<file path="config.mk">
export PLATFORM = asap7
export DESIGN_NAME = pipelined_opcode_decoder_flat
export DESIGN_NICKNAME = d
export VERILOG_FILES = /design/src/rtl/pipelined_opcode_decoder_if.sv /design/src/rtl/pipelined_opcode_decoder.sv /design/src/flat_wrapper.sv
export SDC_FILE = /design/constraint.sdc
export NUM_CORES = 1
export LEC_CHECK = 0
export ABC_AREA = 1
export BUFFER_PORTS_ARGS = -buffer_cell BUFx2_ASAP7_75t_R
export CORE_MARGIN = 1
export CORE_UTILIZATION = 45
export CORNER = WC
export DETAILED_ROUTE_END_ITERATION = 8
export PLACE_DENSITY = 0.7
export SYNTH_ARGS = -nofsm -noshare
export SYNTH_HDL_FRONTEND = slang
export SYNTH_SLANG_ARGS = --single-unit
export TNS_END_PERCENT = 10
</file>
<file path="constraint.sdc">
# times in ps, capacitances in fF
create_clock -name clk -period 460 [get_ports clk]
set_input_delay 23 -clock clk [delete_from_list [all_inputs] [get_ports clk]]
set_output_delay 23 -clock clk [all_outputs]
set_load 1 [all_outputs]
</file>
<file path="src/rtl/pipelined_opcode_decoder_if.sv">
// Fetch-side and execute-side handshake plus decoded control bundle of the opcode decoder stage.
interface pipelined_opcode_decoder_if;
   logic [31:0] instr;
   logic        instr_valid;
   logic        instr_ready;
   logic        dec_valid;
   logic        dec_ready;
   logic        fpu_en;
   logic        mul_en;
   logic        branch;
   logic        mem_read;
   logic        mem_to_reg;
   logic        mem_write;
   logic        alu_src;
   logic        reg_write;
   logic [1:0]  jump;
   logic [1:0]  alu_op;
   logic [4:0]  rd;
   logic [4:0]  rs1;
   logic [4:0]  rs2;
   logic        illegal;
   logic        mdu_busy;
   logic        fpu_busy;

   modport master (
      output instr, instr_valid, dec_ready,
      input  instr_ready, dec_valid, fpu_en, mul_en, branch, mem_read, mem_to_reg,
             mem_write, alu_src, reg_write, jump, alu_op, rd, rs1, rs2, illegal,
             mdu_busy, fpu_busy
   );

   modport slave (
      input  instr, instr_valid, dec_ready,
      output instr_ready, dec_valid, fpu_en, mul_en, branch, mem_read, mem_to_reg,
             mem_write, alu_src, reg_write, jump, alu_op, rd, rs1, rs2, illegal,
             mdu_busy, fpu_busy
   );
endinterface

</file>
<file path="src/rtl/pipelined_opcode_decoder.sv">
// Registered RV32IMF decode stage with valid/ready on both sides and MDU/FPU issue blocking.
// Optional macro DEC_ILLEGAL_TRAP_EN reports unrecognised encodings on 'illegal'.
module pipelined_opcode_decoder #(
   parameter int MDU_LAT = 4,
   parameter int FPU_LAT = 6,
   parameter int CNT_W   = 4
) (
   input  logic                     clk,
   input  logic                     rst_n,
   input  logic                     flush,
   pipelined_opcode_decoder_if.slave bus
);

   typedef struct packed {
      logic       fpu_en;
      logic       mul_en;
      logic       branch;
      logic       mem_read;
      logic       mem_to_reg;
      logic       mem_write;
      logic       alu_src;
      logic       reg_write;
      logic [1:0] jump;
      logic [1:0] alu_op;
      logic       fp_arith;
   } ctrl_t;

   ctrl_t            ctrl_d;
   ctrl_t            ctrl_q;
   logic             vld_q;
   logic             fire;
   logic             block;
   logic             capture;
   logic [CNT_W-1:0] mdu_cnt;
   logic [CNT_W-1:0] fpu_cnt;
   logic [4:0]       rd_q;
   logic [4:0]       rs1_q;
   logic [4:0]       rs2_q;
   logic [6:0]       opcode;
   logic [6:0]       funct7;
   logic [2:0]       unused_funct3;
`ifdef DEC_ILLEGAL_TRAP_EN
   logic             illegal_d;
   logic             illegal_q;
`endif

   assign opcode        = bus.instr[6:0];
   assign funct7        = bus.instr[31:25];
   assign unused_funct3 = bus.instr[14:12];

   always_comb begin
      ctrl_d = '0;
`ifdef DEC_ILLEGAL_TRAP_EN
      illegal_d = 1'b0;
`endif
      case (opcode)
         7'b0110011: begin
            if (funct7 == 7'b0000001) begin
               ctrl_d.mul_en    = 1'b1;
               ctrl_d.reg_write = 1'b1;
            end
`ifdef DEC_ILLEGAL_TRAP_EN
            else if (funct7 != 7'b0000000 && funct7 != 7'b0100000) begin
               illegal_d = 1'b1;
            end
`endif
            else begin
               ctrl_d.reg_write = 1'b1;
               ctrl_d.alu_op    = 2'b10;
            end
         end
         7'b0010011: begin
            ctrl_d.alu_src   = 1'b1;
            ctrl_d.reg_write = 1'b1;
            ctrl_d.alu_op    = 2'b10;
         end
         7'b0000011, 7'b0000111: begin
            ctrl_d.mem_read   = 1'b1;
            ctrl_d.mem_to_reg = 1'b1;
            ctrl_d.alu_src    = 1'b1;
            ctrl_d.reg_write  = 1'b1;
            ctrl_d.fpu_en     = opcode[2];
         end
         7'b0100011, 7'b0100111: begin
            ctrl_d.mem_write = 1'b1;
            ctrl_d.alu_src   = 1'b1;
            ctrl_d.fpu_en    = opcode[2];
         end
         7'b1100011: begin
            ctrl_d.branch = 1'b1;
            ctrl_d.alu_op = 2'b01;
         end
         7'b1101111: begin
            ctrl_d.reg_write = 1'b1;
            ctrl_d.jump      = 2'b10;
         end
         7'b1100111: begin
            ctrl_d.alu_src   = 1'b1;
            ctrl_d.reg_write = 1'b1;
            ctrl_d.jump      = 2'b01;
         end
         7'b0110111, 7'b0010111: begin
            ctrl_d.alu_src   = 1'b1;
            ctrl_d.reg_write = 1'b1;
            ctrl_d.alu_op    = 2'b11;
         end
         7'b1010011: begin
            ctrl_d.fpu_en    = 1'b1;
            ctrl_d.reg_write = 1'b1;
            ctrl_d.fp_arith  = 1'b1;
         end
         default: begin
`ifdef DEC_ILLEGAL_TRAP_EN
            illegal_d = 1'b1;
`endif
         end
      endcase
   end

   // A held MDU/FP-arith op waits until the previous op of its class has left the unit.
   assign block   = (ctrl_q.mul_en && mdu_cnt != '0) || (ctrl_q.fp_arith && fpu_cnt != '0);
   assign fire    = bus.dec_valid && bus.dec_ready;
   assign capture = bus.instr_valid && bus.instr_ready && !flush;

   assign bus.dec_valid   = vld_q && !block;
   assign bus.instr_ready = !vld_q || fire;

   always_ff @(posedge clk or negedge rst_n) begin
      if (!rst_n) begin
         vld_q  <= 1'b0;
         ctrl_q <= '0;
         rd_q   <= '0;
         rs1_q  <= '0;
         rs2_q  <= '0;
      end else begin
         if (flush) begin
            vld_q <= 1'b0;
         end else if (capture) begin
            vld_q <= 1'b1;
         end else if (fire) begin
            vld_q <= 1'b0;
         end
         if (capture) begin
            ctrl_q <= ctrl_d;
            rd_q   <= bus.instr[11:7];
            rs1_q  <= bus.instr[19:15];
            rs2_q  <= bus.instr[24:20];
         end
      end
   end

   // Counters survive flush because the unit stays occupied by an already-issued op.
   always_ff @(posedge clk or negedge rst_n) begin
      if (!rst_n) begin
         mdu_cnt <= '0;
         fpu_cnt <= '0;
      end else begin
         if (fire && ctrl_q.mul_en) begin
            mdu_cnt <= CNT_W'(MDU_LAT - 1);
         end else if (mdu_cnt != '0) begin
            mdu_cnt <= mdu_cnt - CNT_W'(1);
         end
         if (fire && ctrl_q.fp_arith) begin
            fpu_cnt <= CNT_W'(FPU_LAT - 1);
         end else if (fpu_cnt != '0) begin
            fpu_cnt <= fpu_cnt - CNT_W'(1);
         end
      end
   end

`ifdef DEC_ILLEGAL_TRAP_EN
   always_ff @(posedge clk or negedge rst_n) begin
      if (!rst_n) begin
         illegal_q <= 1'b0;
      end else if (capture) begin
         illegal_q <= illegal_d;
      end
   end
   assign bus.illegal = illegal_q;
`else
   assign bus.illegal = 1'b0;
`endif

   assign bus.fpu_en     = ctrl_q.fpu_en;
   assign bus.mul_en     = ctrl_q.mul_en;
   assign bus.branch     = ctrl_q.branch;
   assign bus.mem_read   = ctrl_q.mem_read;
   assign bus.mem_to_reg = ctrl_q.mem_to_reg;
   assign bus.mem_write  = ctrl_q.mem_write;
   assign bus.alu_src    = ctrl_q.alu_src;
   assign bus.reg_write  = ctrl_q.reg_write;
   assign bus.jump       = ctrl_q.jump;
   assign bus.alu_op     = ctrl_q.alu_op;
   assign bus.rd         = rd_q;
   assign bus.rs1        = rs1_q;
   assign bus.rs2        = rs2_q;
   assign bus.mdu_busy   = (mdu_cnt != '0);
   assign bus.fpu_busy   = (fpu_cnt != '0);

endmodule

</file>
<file path="src/flat_wrapper.sv">
// flat-port wrapper written by rule: the top's interface ports become plain ports
module pipelined_opcode_decoder_flat 
#(
   parameter int MDU_LAT = 4,
   parameter int FPU_LAT = 6,
   parameter int CNT_W   = 4
)
  (clk, rst_n, flush, bus_instr, bus_instr_valid, bus_dec_ready, bus_instr_ready, bus_dec_valid, bus_fpu_en, bus_mul_en, bus_branch, bus_mem_read, bus_mem_to_reg, bus_mem_write, bus_alu_src, bus_reg_write, bus_jump, bus_alu_op, bus_rd, bus_rs1, bus_rs2, bus_illegal, bus_mdu_busy, bus_fpu_busy);
  pipelined_opcode_decoder_if bus_i ();
  input  logic clk;
  input  logic rst_n;
  input  logic flush;
  input wire logic [$bits(bus_i.instr)-1:0] bus_instr;
  input wire logic [$bits(bus_i.instr_valid)-1:0] bus_instr_valid;
  input wire logic [$bits(bus_i.dec_ready)-1:0] bus_dec_ready;
  output wire logic [$bits(bus_i.instr_ready)-1:0] bus_instr_ready;
  output wire logic [$bits(bus_i.dec_valid)-1:0] bus_dec_valid;
  output wire logic [$bits(bus_i.fpu_en)-1:0] bus_fpu_en;
  output wire logic [$bits(bus_i.mul_en)-1:0] bus_mul_en;
  output wire logic [$bits(bus_i.branch)-1:0] bus_branch;
  output wire logic [$bits(bus_i.mem_read)-1:0] bus_mem_read;
  output wire logic [$bits(bus_i.mem_to_reg)-1:0] bus_mem_to_reg;
  output wire logic [$bits(bus_i.mem_write)-1:0] bus_mem_write;
  output wire logic [$bits(bus_i.alu_src)-1:0] bus_alu_src;
  output wire logic [$bits(bus_i.reg_write)-1:0] bus_reg_write;
  output wire logic [$bits(bus_i.jump)-1:0] bus_jump;
  output wire logic [$bits(bus_i.alu_op)-1:0] bus_alu_op;
  output wire logic [$bits(bus_i.rd)-1:0] bus_rd;
  output wire logic [$bits(bus_i.rs1)-1:0] bus_rs1;
  output wire logic [$bits(bus_i.rs2)-1:0] bus_rs2;
  output wire logic [$bits(bus_i.illegal)-1:0] bus_illegal;
  output wire logic [$bits(bus_i.mdu_busy)-1:0] bus_mdu_busy;
  output wire logic [$bits(bus_i.fpu_busy)-1:0] bus_fpu_busy;
  assign bus_i.instr = bus_instr;
  assign bus_i.instr_valid = bus_instr_valid;
  assign bus_i.dec_ready = bus_dec_ready;
  assign bus_instr_ready = bus_i.instr_ready;
  assign bus_dec_valid = bus_i.dec_valid;
  assign bus_fpu_en = bus_i.fpu_en;
  assign bus_mul_en = bus_i.mul_en;
  assign bus_branch = bus_i.branch;
  assign bus_mem_read = bus_i.mem_read;
  assign bus_mem_to_reg = bus_i.mem_to_reg;
  assign bus_mem_write = bus_i.mem_write;
  assign bus_alu_src = bus_i.alu_src;
  assign bus_reg_write = bus_i.reg_write;
  assign bus_jump = bus_i.jump;
  assign bus_alu_op = bus_i.alu_op;
  assign bus_rd = bus_i.rd;
  assign bus_rs1 = bus_i.rs1;
  assign bus_rs2 = bus_i.rs2;
  assign bus_illegal = bus_i.illegal;
  assign bus_mdu_busy = bus_i.mdu_busy;
  assign bus_fpu_busy = bus_i.fpu_busy;
  pipelined_opcode_decoder #(.MDU_LAT(MDU_LAT), .FPU_LAT(FPU_LAT), .CNT_W(CNT_W)) u_core (.clk(clk), .rst_n(rst_n), .flush(flush), .bus(bus_i));
endmodule
</file>
==> flow_metrics.py, run 1 <==
metrics = {
    "run": {
        "cap_violations": 0,
    },
    "yosys": {
        "synth-compound-area-share_pct": 14.5,
        "ys_seq_area_share_pct": 39.7,
        "yosys_warnings": 1,
        "netlist_top_cells_area": "DFFASRHQNx1 (40%), NAND3x1 (13%), OAI21x1 (11%)",
        "synthCells": 248,
        "synthAdderAreaFrac_pct": 0,
        "ys_types": 23,
        "synth_comb_area_leader": "simple AND/OR/NAND/NOR gates",
        "synth-simple-area-share_pct": 34.5,
        "synth_seq_cells": 36,
        "netlist.area_leader.share_pct": 39.7,
        "post_synth.cell_area_avg_um2": 0.139,
        "syn_area_um2": 34.4,
        "synth_top_area_cell": "DFFASRHQNx1",
        "yosys.area_share.xor_xnor_pct": 0.933,
    },
    "routing": {
        "antenna_left": 0,
        "drc_errors": 0,
        "dr.first_iter.drc_count": 22,
        "drt-total-wl_um": 586,
        "vias_per_cell": 5.35,
        "wl_per_cell_um": 1.33,
        "vias": 2354,
        "dr.pass1.iters": 3,
    },
    "floorplanning": {
        "start_util_pct": 45.8,
        "die_area_um2": 115,
        "rows": 32,
        "pin_count": 69,
        "die_w_um": 10.7,
        "core_region_area_um2": 75.1,
        "die_height_um": 10.7,
    },
    "worst_setup_path": {
        "cp_data_required_time_ps": 508,
        "cp_slowest_cell": "DFFASRHQNx1",
        "crit_chain": "NAND2x2 > OAI21x1 > NAND2x1 > OAI21x1 > INVx4 > OA21x2 > BUFx2",
        "crit_buf_inv": 2,
        "slowest_delay_ps": 122,
        "arrival_ps": 488,
        "worstSetupEndpointType": "flop",
        "cpLargestDelayFamily": "flip-flops",
        "worst-path-max-fanout": 26,
        "crit_type": "reg2reg",
        "start_kind": "flop",
        "cpMostUsedCell": "OAI21x1",
    },
    "placement": {
        "portBuffers": 64,
        "hpwl_um": 445,
        "dpl_cell_area_um2": 41.5,
        "routabilityCongestion": 0.522,
    },
    "clock_tree": {
        "cts_tree": "done",
        "cts_root_buf": "BUFx2",
        "worstSkewPairLatency_ps": 76,
        "clockBufferDepth": 2,
        "clock_sinks": 36,
        "path_clk_slew_ps": 51,
        "cts_made_buffers": 5,
        "htreeDepth": 2,
    },
    "sta": {
        "rsz0062_at_grt": "no",
        "tns_ps": 0,
        "tightest_slew_ps": 248,
        "fmax_mhz": 2270,
        "min_period_ps": 440,
        "hold_ws_ps": 3.72,
        "setup_viol": 0,
        "drv_slew": 0,
        "hold_viol": 0,
        "final.period_utilization_pct": 95.6,
        "finClkSkew_ps": 7.72,
        "slew_headroom_pct": 22.6,
    },
    "pwr": {
        "power_frac_seq_pct": 38.8,
        "netSwitchingPower_mw": 0.0765,
        "swShare_pct": 37.8,
        "clock_power_share_pct": 19.8,
        "intPower_mw": 0.125,
        "total_power_mw": 0.202,
        "ir_drop_uv": 1420,
        "p_per_area_nw_per_um2": 4520,
        "power.static_leakage_nw": 402,
        "power_frac_comb_pct": 41.3,
    },
    "global_route": {
        "grt_pass1_vias": 2416,
        "grt_overflow": 0,
        "grt_pass1_wl_mm": 1.02,
        "grt_max_degree": 37,
        "grt_use_total_pct": 6.90,
    },
    "final_layout": {
        "drive_gt1_share_pct": 35.6,
        "final_cell_area_um2": 44.7,
        "antenna_cells": 0,
        "fin_nets": 413,
        "syn_to_final_growth_pct": 30.0,
        "fill_cells": 452,
    },
    "min_path": {
        "hold_path_class": "in2reg",
    },
    "outcome": {
        "status": "complete, no violations",
    },
}
## Yosys cell counts
| master | n |
|---|---|
| NOR2x1 | 21 |
| OR3x1 | 1 |
| XOR2x2 | 1 |
| NAND2x1 | 31 |
| XNOR2x2 | 1 |
| NAND3x1 | 27 |
| OA21x2 | 2 |
| AND2x2 | 5 |
| NOR3x1 | 3 |
| BUFx6f | 2 |
| AO21x1 | 1 |
| NAND2x2 | 13 |
| INVx3 | 2 |
| DFFASRHQNx1 | 36 |
| BUFx3 | 3 |
| OAI21x1 | 31 |
| TIELOx1 | 1 |
| AND4x1 | 1 |
| OAI22x1 | 1 |
| AOI21x1 | 8 |
| TIEHIx1 | 1 |
| BUFx2 | 11 |
| INVx1 | 45 |
## cells by family after synthesis
logic type             count (synthesis)
AND/OR/NAND/NOR                      102
other                                  2
XOR/XNOR                               2
buffers and inverters                 63
flip-flops                            36
AO/OA/AOI/OAI                         43
## routing by layer
layer | routed length [um] | part of all wire, % | vias up | GRT usage (%)
M1 | - | - | 973 | -
M2 | 207 | 35 | 1243 | 13.4
M3 | 293 | 50 | 95 | 14.6
M4 | 41 | 7.0 | 43 | 2.40
M5 | 44 | 7.5 | 0 | 3.47
M6 | 0 | 0 | 0 | 0
M7 | 0 | 0 | - | 0
## registers in the layout (all words and copies together) (netlist names)
signal	flops
u_core.bus.alu_op	2
u_core.bus.alu_src	1
u_core.bus.branch	1
u_core.bus.fpu_en	1
u_core.bus.jump	2
u_core.bus.mem_read	1
u_core.bus.mem_write	1
u_core.bus.mul_en	1
u_core.bus.rd	5
u_core.bus.reg_write	1
u_core.bus.rs1	5
u_core.bus.rs2	5
u_core.ctrl_q	1
u_core.fpu_cnt	4
u_core.mdu_cnt	4
u_core.vld_q	1
## power by group through the flow
stage	logic, mW	registers, mW	clock network, mW
final	0.0836	0.0785	0.0401
after global routing	0.0888	0.0792	0.0423
after CTS	0.0815	0.0788	0.0409
after detailed placement	0.0782	0.0806	0
after global placement	0.0774	0.0803	0
after floorplan	0.0594	0.0798	0
## cell usage in the layout (no fill, tap or decap), types with 2 or more instances in the layout
cell	n
AND2x2	5
AOI21x1	8
BUFx2	105
BUFx6f	2
DFFASRHQNx1	36
INVx1	44
NAND2x1	31
NAND2x2	13
NAND3x1	27
NOR2x1	21
NOR3x1	3
OA21x2	2
OAI21x1	31
TIEHIx1	36
## timing repair
action                     CTS  global route
hold endpoints to repair    53             0
setup buffers                0             6
hold buffers                28             0
resized for setup            0             1
setup endpoints to repair    0             2
## through the flow
| step | instances | worst slack [ps] | util (%) |
|---|---|---|---|
| 2_1_floorplan | 283 | 67.7 | - |
| 3_5_place_dp | 399 | 34.9 | 55.2 |
| 5_1_grt | 440 | 9.65 | 59.5 |
| 4_1_cts | 434 | 1.70 | 58.8 |
| 3_3_place_gp | 399 | 38.4 | 55.2 |
| 6_report | 440 | 20.4 | 59.5 |
## final cells by class
type | count | area, um2 | share of cell area, %
multi-input cells | 147 | 17.2 | 38.5
flip-flops and latches | 36 | 13.6 | 30.5
repair buffers | 102 | 7.60 | 17.0
inverters | 47 | 2.14 | 4.79
well taps | 64 | 1.87 | 4.17
tie cells | 37 | 1.62 | 3.62
clock buffers | 7 | 0.642 | 1.44
## worst paths after layout
path                                                from                             to  slack, ps  cells past startpoint
max                        u_core.fpu_cnt[0]$_DFFE_PN0P_       u_core.vld_q$_DFFE_PN0P_         20                      7
min                                        bus_instr[22]  u_core.bus.rs2[2]$_DFFE_PN0P_          4                      4
max reg2reg                u_core.fpu_cnt[0]$_DFFE_PN0P_       u_core.vld_q$_DFFE_PN0P_         20                      7
min reg2reg                u_core.fpu_cnt[3]$_DFFE_PN0P_  u_core.fpu_cnt[3]$_DFFE_PN0P_         91                      1
max in group asynchronous                          rst_n   u_core.bus.rd[2]$_DFFE_PN0P_        389                      2
min in group asynchronous                          rst_n  u_core.bus.rs2[1]$_DFFE_PN0P_          7                      2
## worst register-to-register path, delay by kind of cell (launching register included)
| family | cells | stage delay [ps] |
|---|---|---|
| and+or+nand+nor | 2 | 73 |
| buffers and inverters | 2 | 93 |
| DFF | 1 | 122 |
| AOI/OAI and AO/OA | 3 | 124 |
No activity file was read; power rests on OpenSTA's default activity.
==> inputs of run 2 (changes only) <==
--- a/config.mk
+++ b/config.mk
@@ -8,10 +8,9 @@
 export ABC_AREA = 1
 export BUFFER_PORTS_ARGS = -buffer_cell BUFx2_ASAP7_75t_R
 export CORE_MARGIN = 1
-export CORE_UTILIZATION = 45
+export CORE_UTILIZATION = 25
 export CORNER = WC
 export DETAILED_ROUTE_END_ITERATION = 8
-export PLACE_DENSITY = 0.7
 export SYNTH_ARGS = -nofsm -noshare
 export SYNTH_HDL_FRONTEND = slang
 export SYNTH_SLANG_ARGS = --single-unit
==> flow_metrics.py, run 2 (synthesized netlist as in run 1, its figures left out) <==
metrics = {
    "sta": {
        "slew_headroom_pct": 23.5,
        "finClkSkew_ps": 4.83,
        "final.period_utilization_pct": 93.8,
        "tightest_slew_ps": 245,
        "drv_slew": 0,
        "rsz0062_at_grt": "no",
        "tns_ps": 0,
        "setup_viol": 0,
        "hold_ws_ps": 2.09,
        "fmax_mhz": 2320,
        "setup_ws_ps": 28.6,
        "hold_viol": 0,
        "min_period_ps": 431,
    },
    "placement": {
        "preCtsSetupSlack_ps": 31.6,
        "dpl_cell_area_um2": 42.1,
        "hpwl_um": 499,
        "portBuffers": 64,
        "routabilityCongestion": 0.522,
    },
    "final_layout": {
        "layout_commonest_cell": "BUFx2",
        "syn_to_final_growth_pct": 32.3,
        "drive_gt1_share_pct": 35.8,
        "final_cell_area_um2": 45.5,
        "antenna_cells": 0,
        "fill_cells": 680,
        "fin_nets": 413,
        "ff_latch_area_um2": 13.6,
        "final_cell_mix": "BUFx2 (102), INVx1 (44), DFFASRHQNx1 (36), TIEHIx1 (36)",
        "multi_input_area_um2": 17.2,
    },
    "routing": {
        "wl_per_cell_um": 1.46,
        "vias": 2375,
        "vias_per_cell": 5.13,
        "antenna_left": 0,
        "wl_m2_um": 275,
        "wl_m3_um": 317,
        "dr_wl_m4_um": 47,
        "drc_errors": 0,
        "drt-total-wl_um": 674,
        "dr.first_iter.drc_count": 23,
        "dr.pass1.iters": 2,
    },
    "worst_setup_path": {
        "crit_chain": "NAND2x2 > OAI21x1 > NAND2x1 > OAI21x1 > INVx3 > OA21x2 > BUFx2",
        "crit_type": "reg2reg",
        "worst-path-max-fanout": 26,
        "slowest_delay_ps": 113,
        "cpLargestDelayFamily": "compound AO/OA/AOI/OAI gates",
        "crit_buf_inv": 2,
        "arrival_ps": 486,
        "worstSetupEndpointType": "flop",
        "cpMostUsedCell": "OAI21x1",
        "cp_data_required_time_ps": 515,
        "start_kind": "flop",
        "cp_slowest_cell": "DFFASRHQNx1",
    },
    "clock_tree": {
        "path_clk_slew_ps": 33,
        "htreeDepth": 2,
        "cts_tree": "done",
        "cts_root_buf": "BUFx4",
        "cts_made_buffers": 5,
        "clock_sinks": 36,
        "clockBufferDepth": 2,
        "worstSkewPairLatency_ps": 78,
    },
    "global_route": {
        "grt_max_degree": 37,
        "grt_use_total_pct": 4.48,
        "grt_overflow": 0,
        "grt_pass1_wl_mm": 1.10,
        "grt_pass1_vias": 2399,
    },
    "pwr": {
        "clock_power_share_pct": 22.2,
        "power_frac_seq_pct": 36.5,
        "power.static_leakage_nw": 405,
        "swShare_pct": 36.7,
        "intPower_mw": 0.135,
        "total_power_mw": 0.214,
        "power_frac_comb_pct": 41.2,
        "netSwitchingPower_mw": 0.0786,
        "p_per_area_nw_per_um2": 4700,
        "ir_drop_uv": 1630,
    },
    "floorplanning": {
        "rows": 43,
        "die_height_um": 13.7,
        "start_util_pct": 25.4,
        "die_w_um": 13.7,
        "die_area_um2": 188,
        "pin_count": 69,
        "core_region_area_um2": 135,
    },
    "run": {
        "cap_violations": 0,
    },
    "min_path": {
        "hold_path_class": "in2reg",
    },
    "outcome": {
        "status": "complete, no violations",
    },
}
-- run 2: changes by cell type in the layout (fill, tap and decap cells not counted), sizes merged --
| cell | change |
|---|---|
| BUF | +1 |
-- run 2: path summary, 6_finish.rpt --
check | from | endpoint | slack, ps | cells past startpoint
max in group asynchronous | rst_n | u_core.bus.alu_op[0]$_DFFE_PN0P_ | 395 | 2
min in group asynchronous | rst_n | u_core.vld_q$_DFFE_PN0P_ | 13 | 2
max | u_core.fpu_cnt[1]$_DFFE_PN0P_ | u_core.vld_q$_DFFE_PN0P_ | 29 | 7
max reg2reg | u_core.fpu_cnt[1]$_DFFE_PN0P_ | u_core.vld_q$_DFFE_PN0P_ | 29 | 7
min reg2reg | u_core.fpu_cnt[3]$_DFFE_PN0P_ | u_core.fpu_cnt[3]$_DFFE_PN0P_ | 93 | 1
min | bus_instr[19] | u_core.bus.rs1[4]$_DFFE_PN0P_ | 2 | 4
-- run 2: power by group through the flow --
stage                     clock [mW]  sequential, mW  combinational, mW
after floorplan                    0          0.0798             0.0594
final                         0.0476          0.0782             0.0882
after detailed placement           0          0.0805             0.0788
after global placement             0          0.0804             0.0778
after global routing          0.0513          0.0789             0.0938
after CTS                     0.0492          0.0791             0.0812
-- run 2: worst register-to-register path, delay by kind of cell, from the launching register on --
family | cells | stage delay (ps)
compound gates | 3 | 120
flops | 1 | 113
buf+inv | 2 | 107
simple gates | 2 | 69
-- run 2: metrics by stage --
step,cells,util [%]
finish,463,33.6
global route,463,33.6
CTS,448,32.8
detailed placement,420,31.1
global placement,420,31.1
floorplan,283,-
-- run 2: cell type report --
cell class / instances / area share (%)
clock buffer: 8 / 1.83
multi-input combinational: 147 / 37.8
timing repair buffer: 102 / 16.7
tie: 37 / 3.56
tap: 86 / 5.51
sequential: 36 / 30.0
inverter: 47 / 4.68
-- run 2: repair_timing --
action                                 CTS  global route
gates resized for setup                  0             1
setup buffers                            0            14
hold buffers                            20             1
setup endpoints to repair                0             2
endpoints found under the hold margin   53             1
-- run 2: routing by layer --
metal | global-route usage, % | part of all wire, % | vias to the layer above
M2 | 9.48 | 41 | 1255
M6 | 0 | 0 | 0
M7 | 0 | 0 | -
M5 | 1.67 | 4.9 | 0
M1 | - | - | 974
M3 | 8.97 | 47 | 105
M4 | 1.79 | 7.0 | 41
==> inputs of run 3 (changes only) <==
--- a/config.mk
+++ b/config.mk
@@ -5,8 +5,7 @@
 export SDC_FILE = /design/constraint.sdc
 export NUM_CORES = 1
 export LEC_CHECK = 0
-export ABC_AREA = 1
-export BUFFER_PORTS_ARGS = -buffer_cell BUFx2_ASAP7_75t_R
+export BUFFER_PORTS_ARGS = -buffer_cell BUFx4_ASAP7_75t_R
 export CORE_MARGIN = 1
 export CORE_UTILIZATION = 25
 export CORNER = WC
==> flow_metrics.py, run 3 <==
metrics = {
    "final_layout": {
        "layout_commonest_cell": "BUFx4",
        "stdcell_count": 399,
        "syn_to_final_growth_pct": 47.2,
        "antenna_cells": 0,
        "drive_gt1_share_pct": 49.5,
        "fill_cells": 529,
        "final_cell_mix": "BUFx4 (64), BUFx2 (43), INVx1 (39), DFFASRHQNx1 (36), TIEHIx1 (36)",
        "fin_nets": 359,
    },
    "routing": {
        "wl_per_cell_um": 1.47,
        "vias": 2124,
        "drt-total-wl_um": 587,
        "drc_errors": 0,
        "vias_per_cell": 5.32,
        "antenna_left": 0,
        "dr.first_iter.drc_count": 36,
        "dr.pass1.iters": 4,
    },
    "sta": {
        "tightest_slew_ps": 248,
        "final.period_utilization_pct": 96.0,
        "min_period_ps": 441,
        "setup_viol": 0,
        "tns_ps": 0,
        "drv_slew": 0,
        "rsz0062_at_grt": "no",
        "hold_viol": 0,
        "slew_headroom_pct": 22.5,
        "fmax_mhz": 2270,
        "finClkSkew_ps": 7.10,
        "setup_ws_ps": 18.5,
    },
    "yosys": {
        "ys_seq_area_share_pct": 50.6,
        "ys_async_sr_fraction_pct": 100,
        "yosys_warnings": 1,
        "ys_types": 30,
        "netlist_top_cells_area": "DFFASRHQNx1 (51%), AND2x2 (6.5%), INVx1 (6.3%)",
        "syn_area_um2": 27.0,
        "synth_seq_cells": 36,
        "ys.flop_type": "DFFASRHQNx1",
        "yosys-top-cells-count": "INVx1 (39), DFFASRHQNx1 (36), AND2x2 (20), AO21x2 (16), AO21x1 (11)",
        "post-synth-top-count-cell": "INVx1",
        "netlist.area_leader.share_pct": 50.6,
        "post_synth.cell_area_avg_um2": 0.142,
        "synthCells": 190,
        "synth_top_area_cell": "DFFASRHQNx1",
    },
    "outcome": {
        "status": "complete, no violations",
    },
    "worst_setup_path": {
        "reg2reg_from": "u_core.fpu_cnt[3]$_DFFE_PN0P_",
        "crit_type": "reg2reg",
        "crit_start": "u_core.fpu_cnt[3]$_DFFE_PN0P_",
        "start_kind": "flop",
        "arrival_ps": 492,
        "r2r_slack_ps": 19,
        "cp_data_required_time_ps": 511,
        "worst-path-max-fanout": 20,
        "worstSetupEndpointType": "flop",
    },
    "pwr": {
        "power_frac_seq_pct": 37.7,
        "swShare_pct": 31.0,
        "intPower_mw": 0.122,
        "netSwitchingPower_mw": 0.0548,
        "power.static_leakage_nw": 448,
        "clock_power_share_pct": 22.8,
        "p_per_area_nw_per_um2": 4460,
        "total_power_mw": 0.177,
        "ir_drop_uv": 1530,
        "power_frac_comb_pct": 39.5,
    },
    "global_route": {
        "grt_use_total_pct": 4.80,
        "grt_pass1_wl_um": 926,
        "grt_overflow": 0,
        "grt_pass1_vias": 2048,
        "grt_max_degree": 37,
    },
    "floorplanning": {
        "die_w_um": 12.4,
        "die_area_um2": 153,
        "die_height_um": 12.4,
        "start_util_pct": 25.5,
        "pin_count": 69,
        "rows": 38,
        "core_region_area_um2": 106,
    },
    "clock_tree": {
        "cts_tree": "done",
        "clockBufferDepth": 2,
        "path_clk_slew_ps": 49,
        "cts_made_buffers": 5,
        "cts_root_buf": "BUFx2",
        "cts_setup_buffers": 0,
        "htreeDepth": 2,
        "worstSkewPairLatency_ps": 78,
        "clock_sinks": 36,
    },
    "placement": {
        "routabilityCongestion": 0.513,
        "hpwl_um": 442,
        "dpl.cell_count": 366,
        "preCtsSetupSlack_ps": 24.6,
        "portBuffers": 64,
    },
    "min_path": {
        "hp-start": "bus_instr[6]",
        "hold_path_class": "in2reg",
    },
    "run": {
        "cap_violations": 0,
    },
}
-- run 3: logic make-up (layout without fill, tap and decap cells) --
logic type      after synthesis  in the layout  share of synthesized area [%]
flops                        36             36                           50.6
other cells                   2             37                          0.324
xor+xnor                      2              2                           1.19
buf+inv                      50            148                           9.90
compound gates               43             43                           17.4
simple gates                 57             57                           20.6
-- run 3: critical path, stage by stage, from the launching register on --
cell and delay [ps]:
DFFASRHQNx1 97, AND4x1 56, OA222x2 71, AND3x4 74, BUFx2 55, AND2x2 36
AO21x2 23
-- run 3: final cells by class --
class | instances | area, um2 | area share [%]
clock buffer | 8 | 0.685 | 1.73
inverter | 39 | 1.71 | 4.30
multi-input combinational | 102 | 10.6 | 26.6
sequential | 36 | 13.6 | 34.4
tap | 76 | 2.22 | 5.59
tie | 37 | 1.62 | 4.08
timing repair buffer | 101 | 9.24 | 23.3
-- run 3: power by group through the flow --
stage,sequential (mW),clock [mW],combinational (mW)
final,0.0666,0.0404,0.0699
after global routing,0.0671,0.0442,0.0736
after CTS,0.0667,0.0414,0.0689
after detailed placement,0.0683,0,0.0674
after global placement,0.0683,0,0.0672
after floorplan,0.0705,0,0.0367
-- run 3: worst paths after layout --
path | end | depth (start not counted)
min in group asynchronous | u_core.bus.rd[0]$_DFFE_PN0P_ | 3
max | u_core.bus.rd[3]$_DFFE_PN0P_ | 6
max in group asynchronous | u_core.bus.branch$_DFFE_PN0P_ | 3
max reg2reg | u_core.bus.rd[3]$_DFFE_PN0P_ | 6
min | u_core.bus.mem_write$_DFFE_PN0P_ | 4
min reg2reg | u_core.bus.mem_read$_DFFE_PN0P_ | 1
-- run 3: metal layers --
| metal | track usage, % | vias to the layer above | routed length (um) |
|---|---|---|---|
| M1 | - | 835 | - |
| M2 | 9.89 | 1135 | 228 |
| M3 | 9.20 | 108 | 270 |
| M4 | 2.63 | 46 | 52 |
| M5 | 2.01 | 0 | 35 |
| M6 | 0 | 0 | 0 |
| M7 | 0 | - | 0 |
-- run 3: what timing repair did --
item                      CTS  global route
hold buffers               11            14
resized for setup           0             0
hold endpoints to repair   41            14
-- run 3: per-stage QoR --
step / hold slack [ps] / area (um2) / utilization (%)
finish: 9.44 / 39.7 / 37.5
global route: 1.33 / 39.7 / 37.5
CTS: 2.52 / 38.7 / 36.5
detailed placement: 48.4 / 37.2 / 35.1
global placement: 47.6 / 37.2 / 35.1
floorplan: -5.25 / 28.5 / -
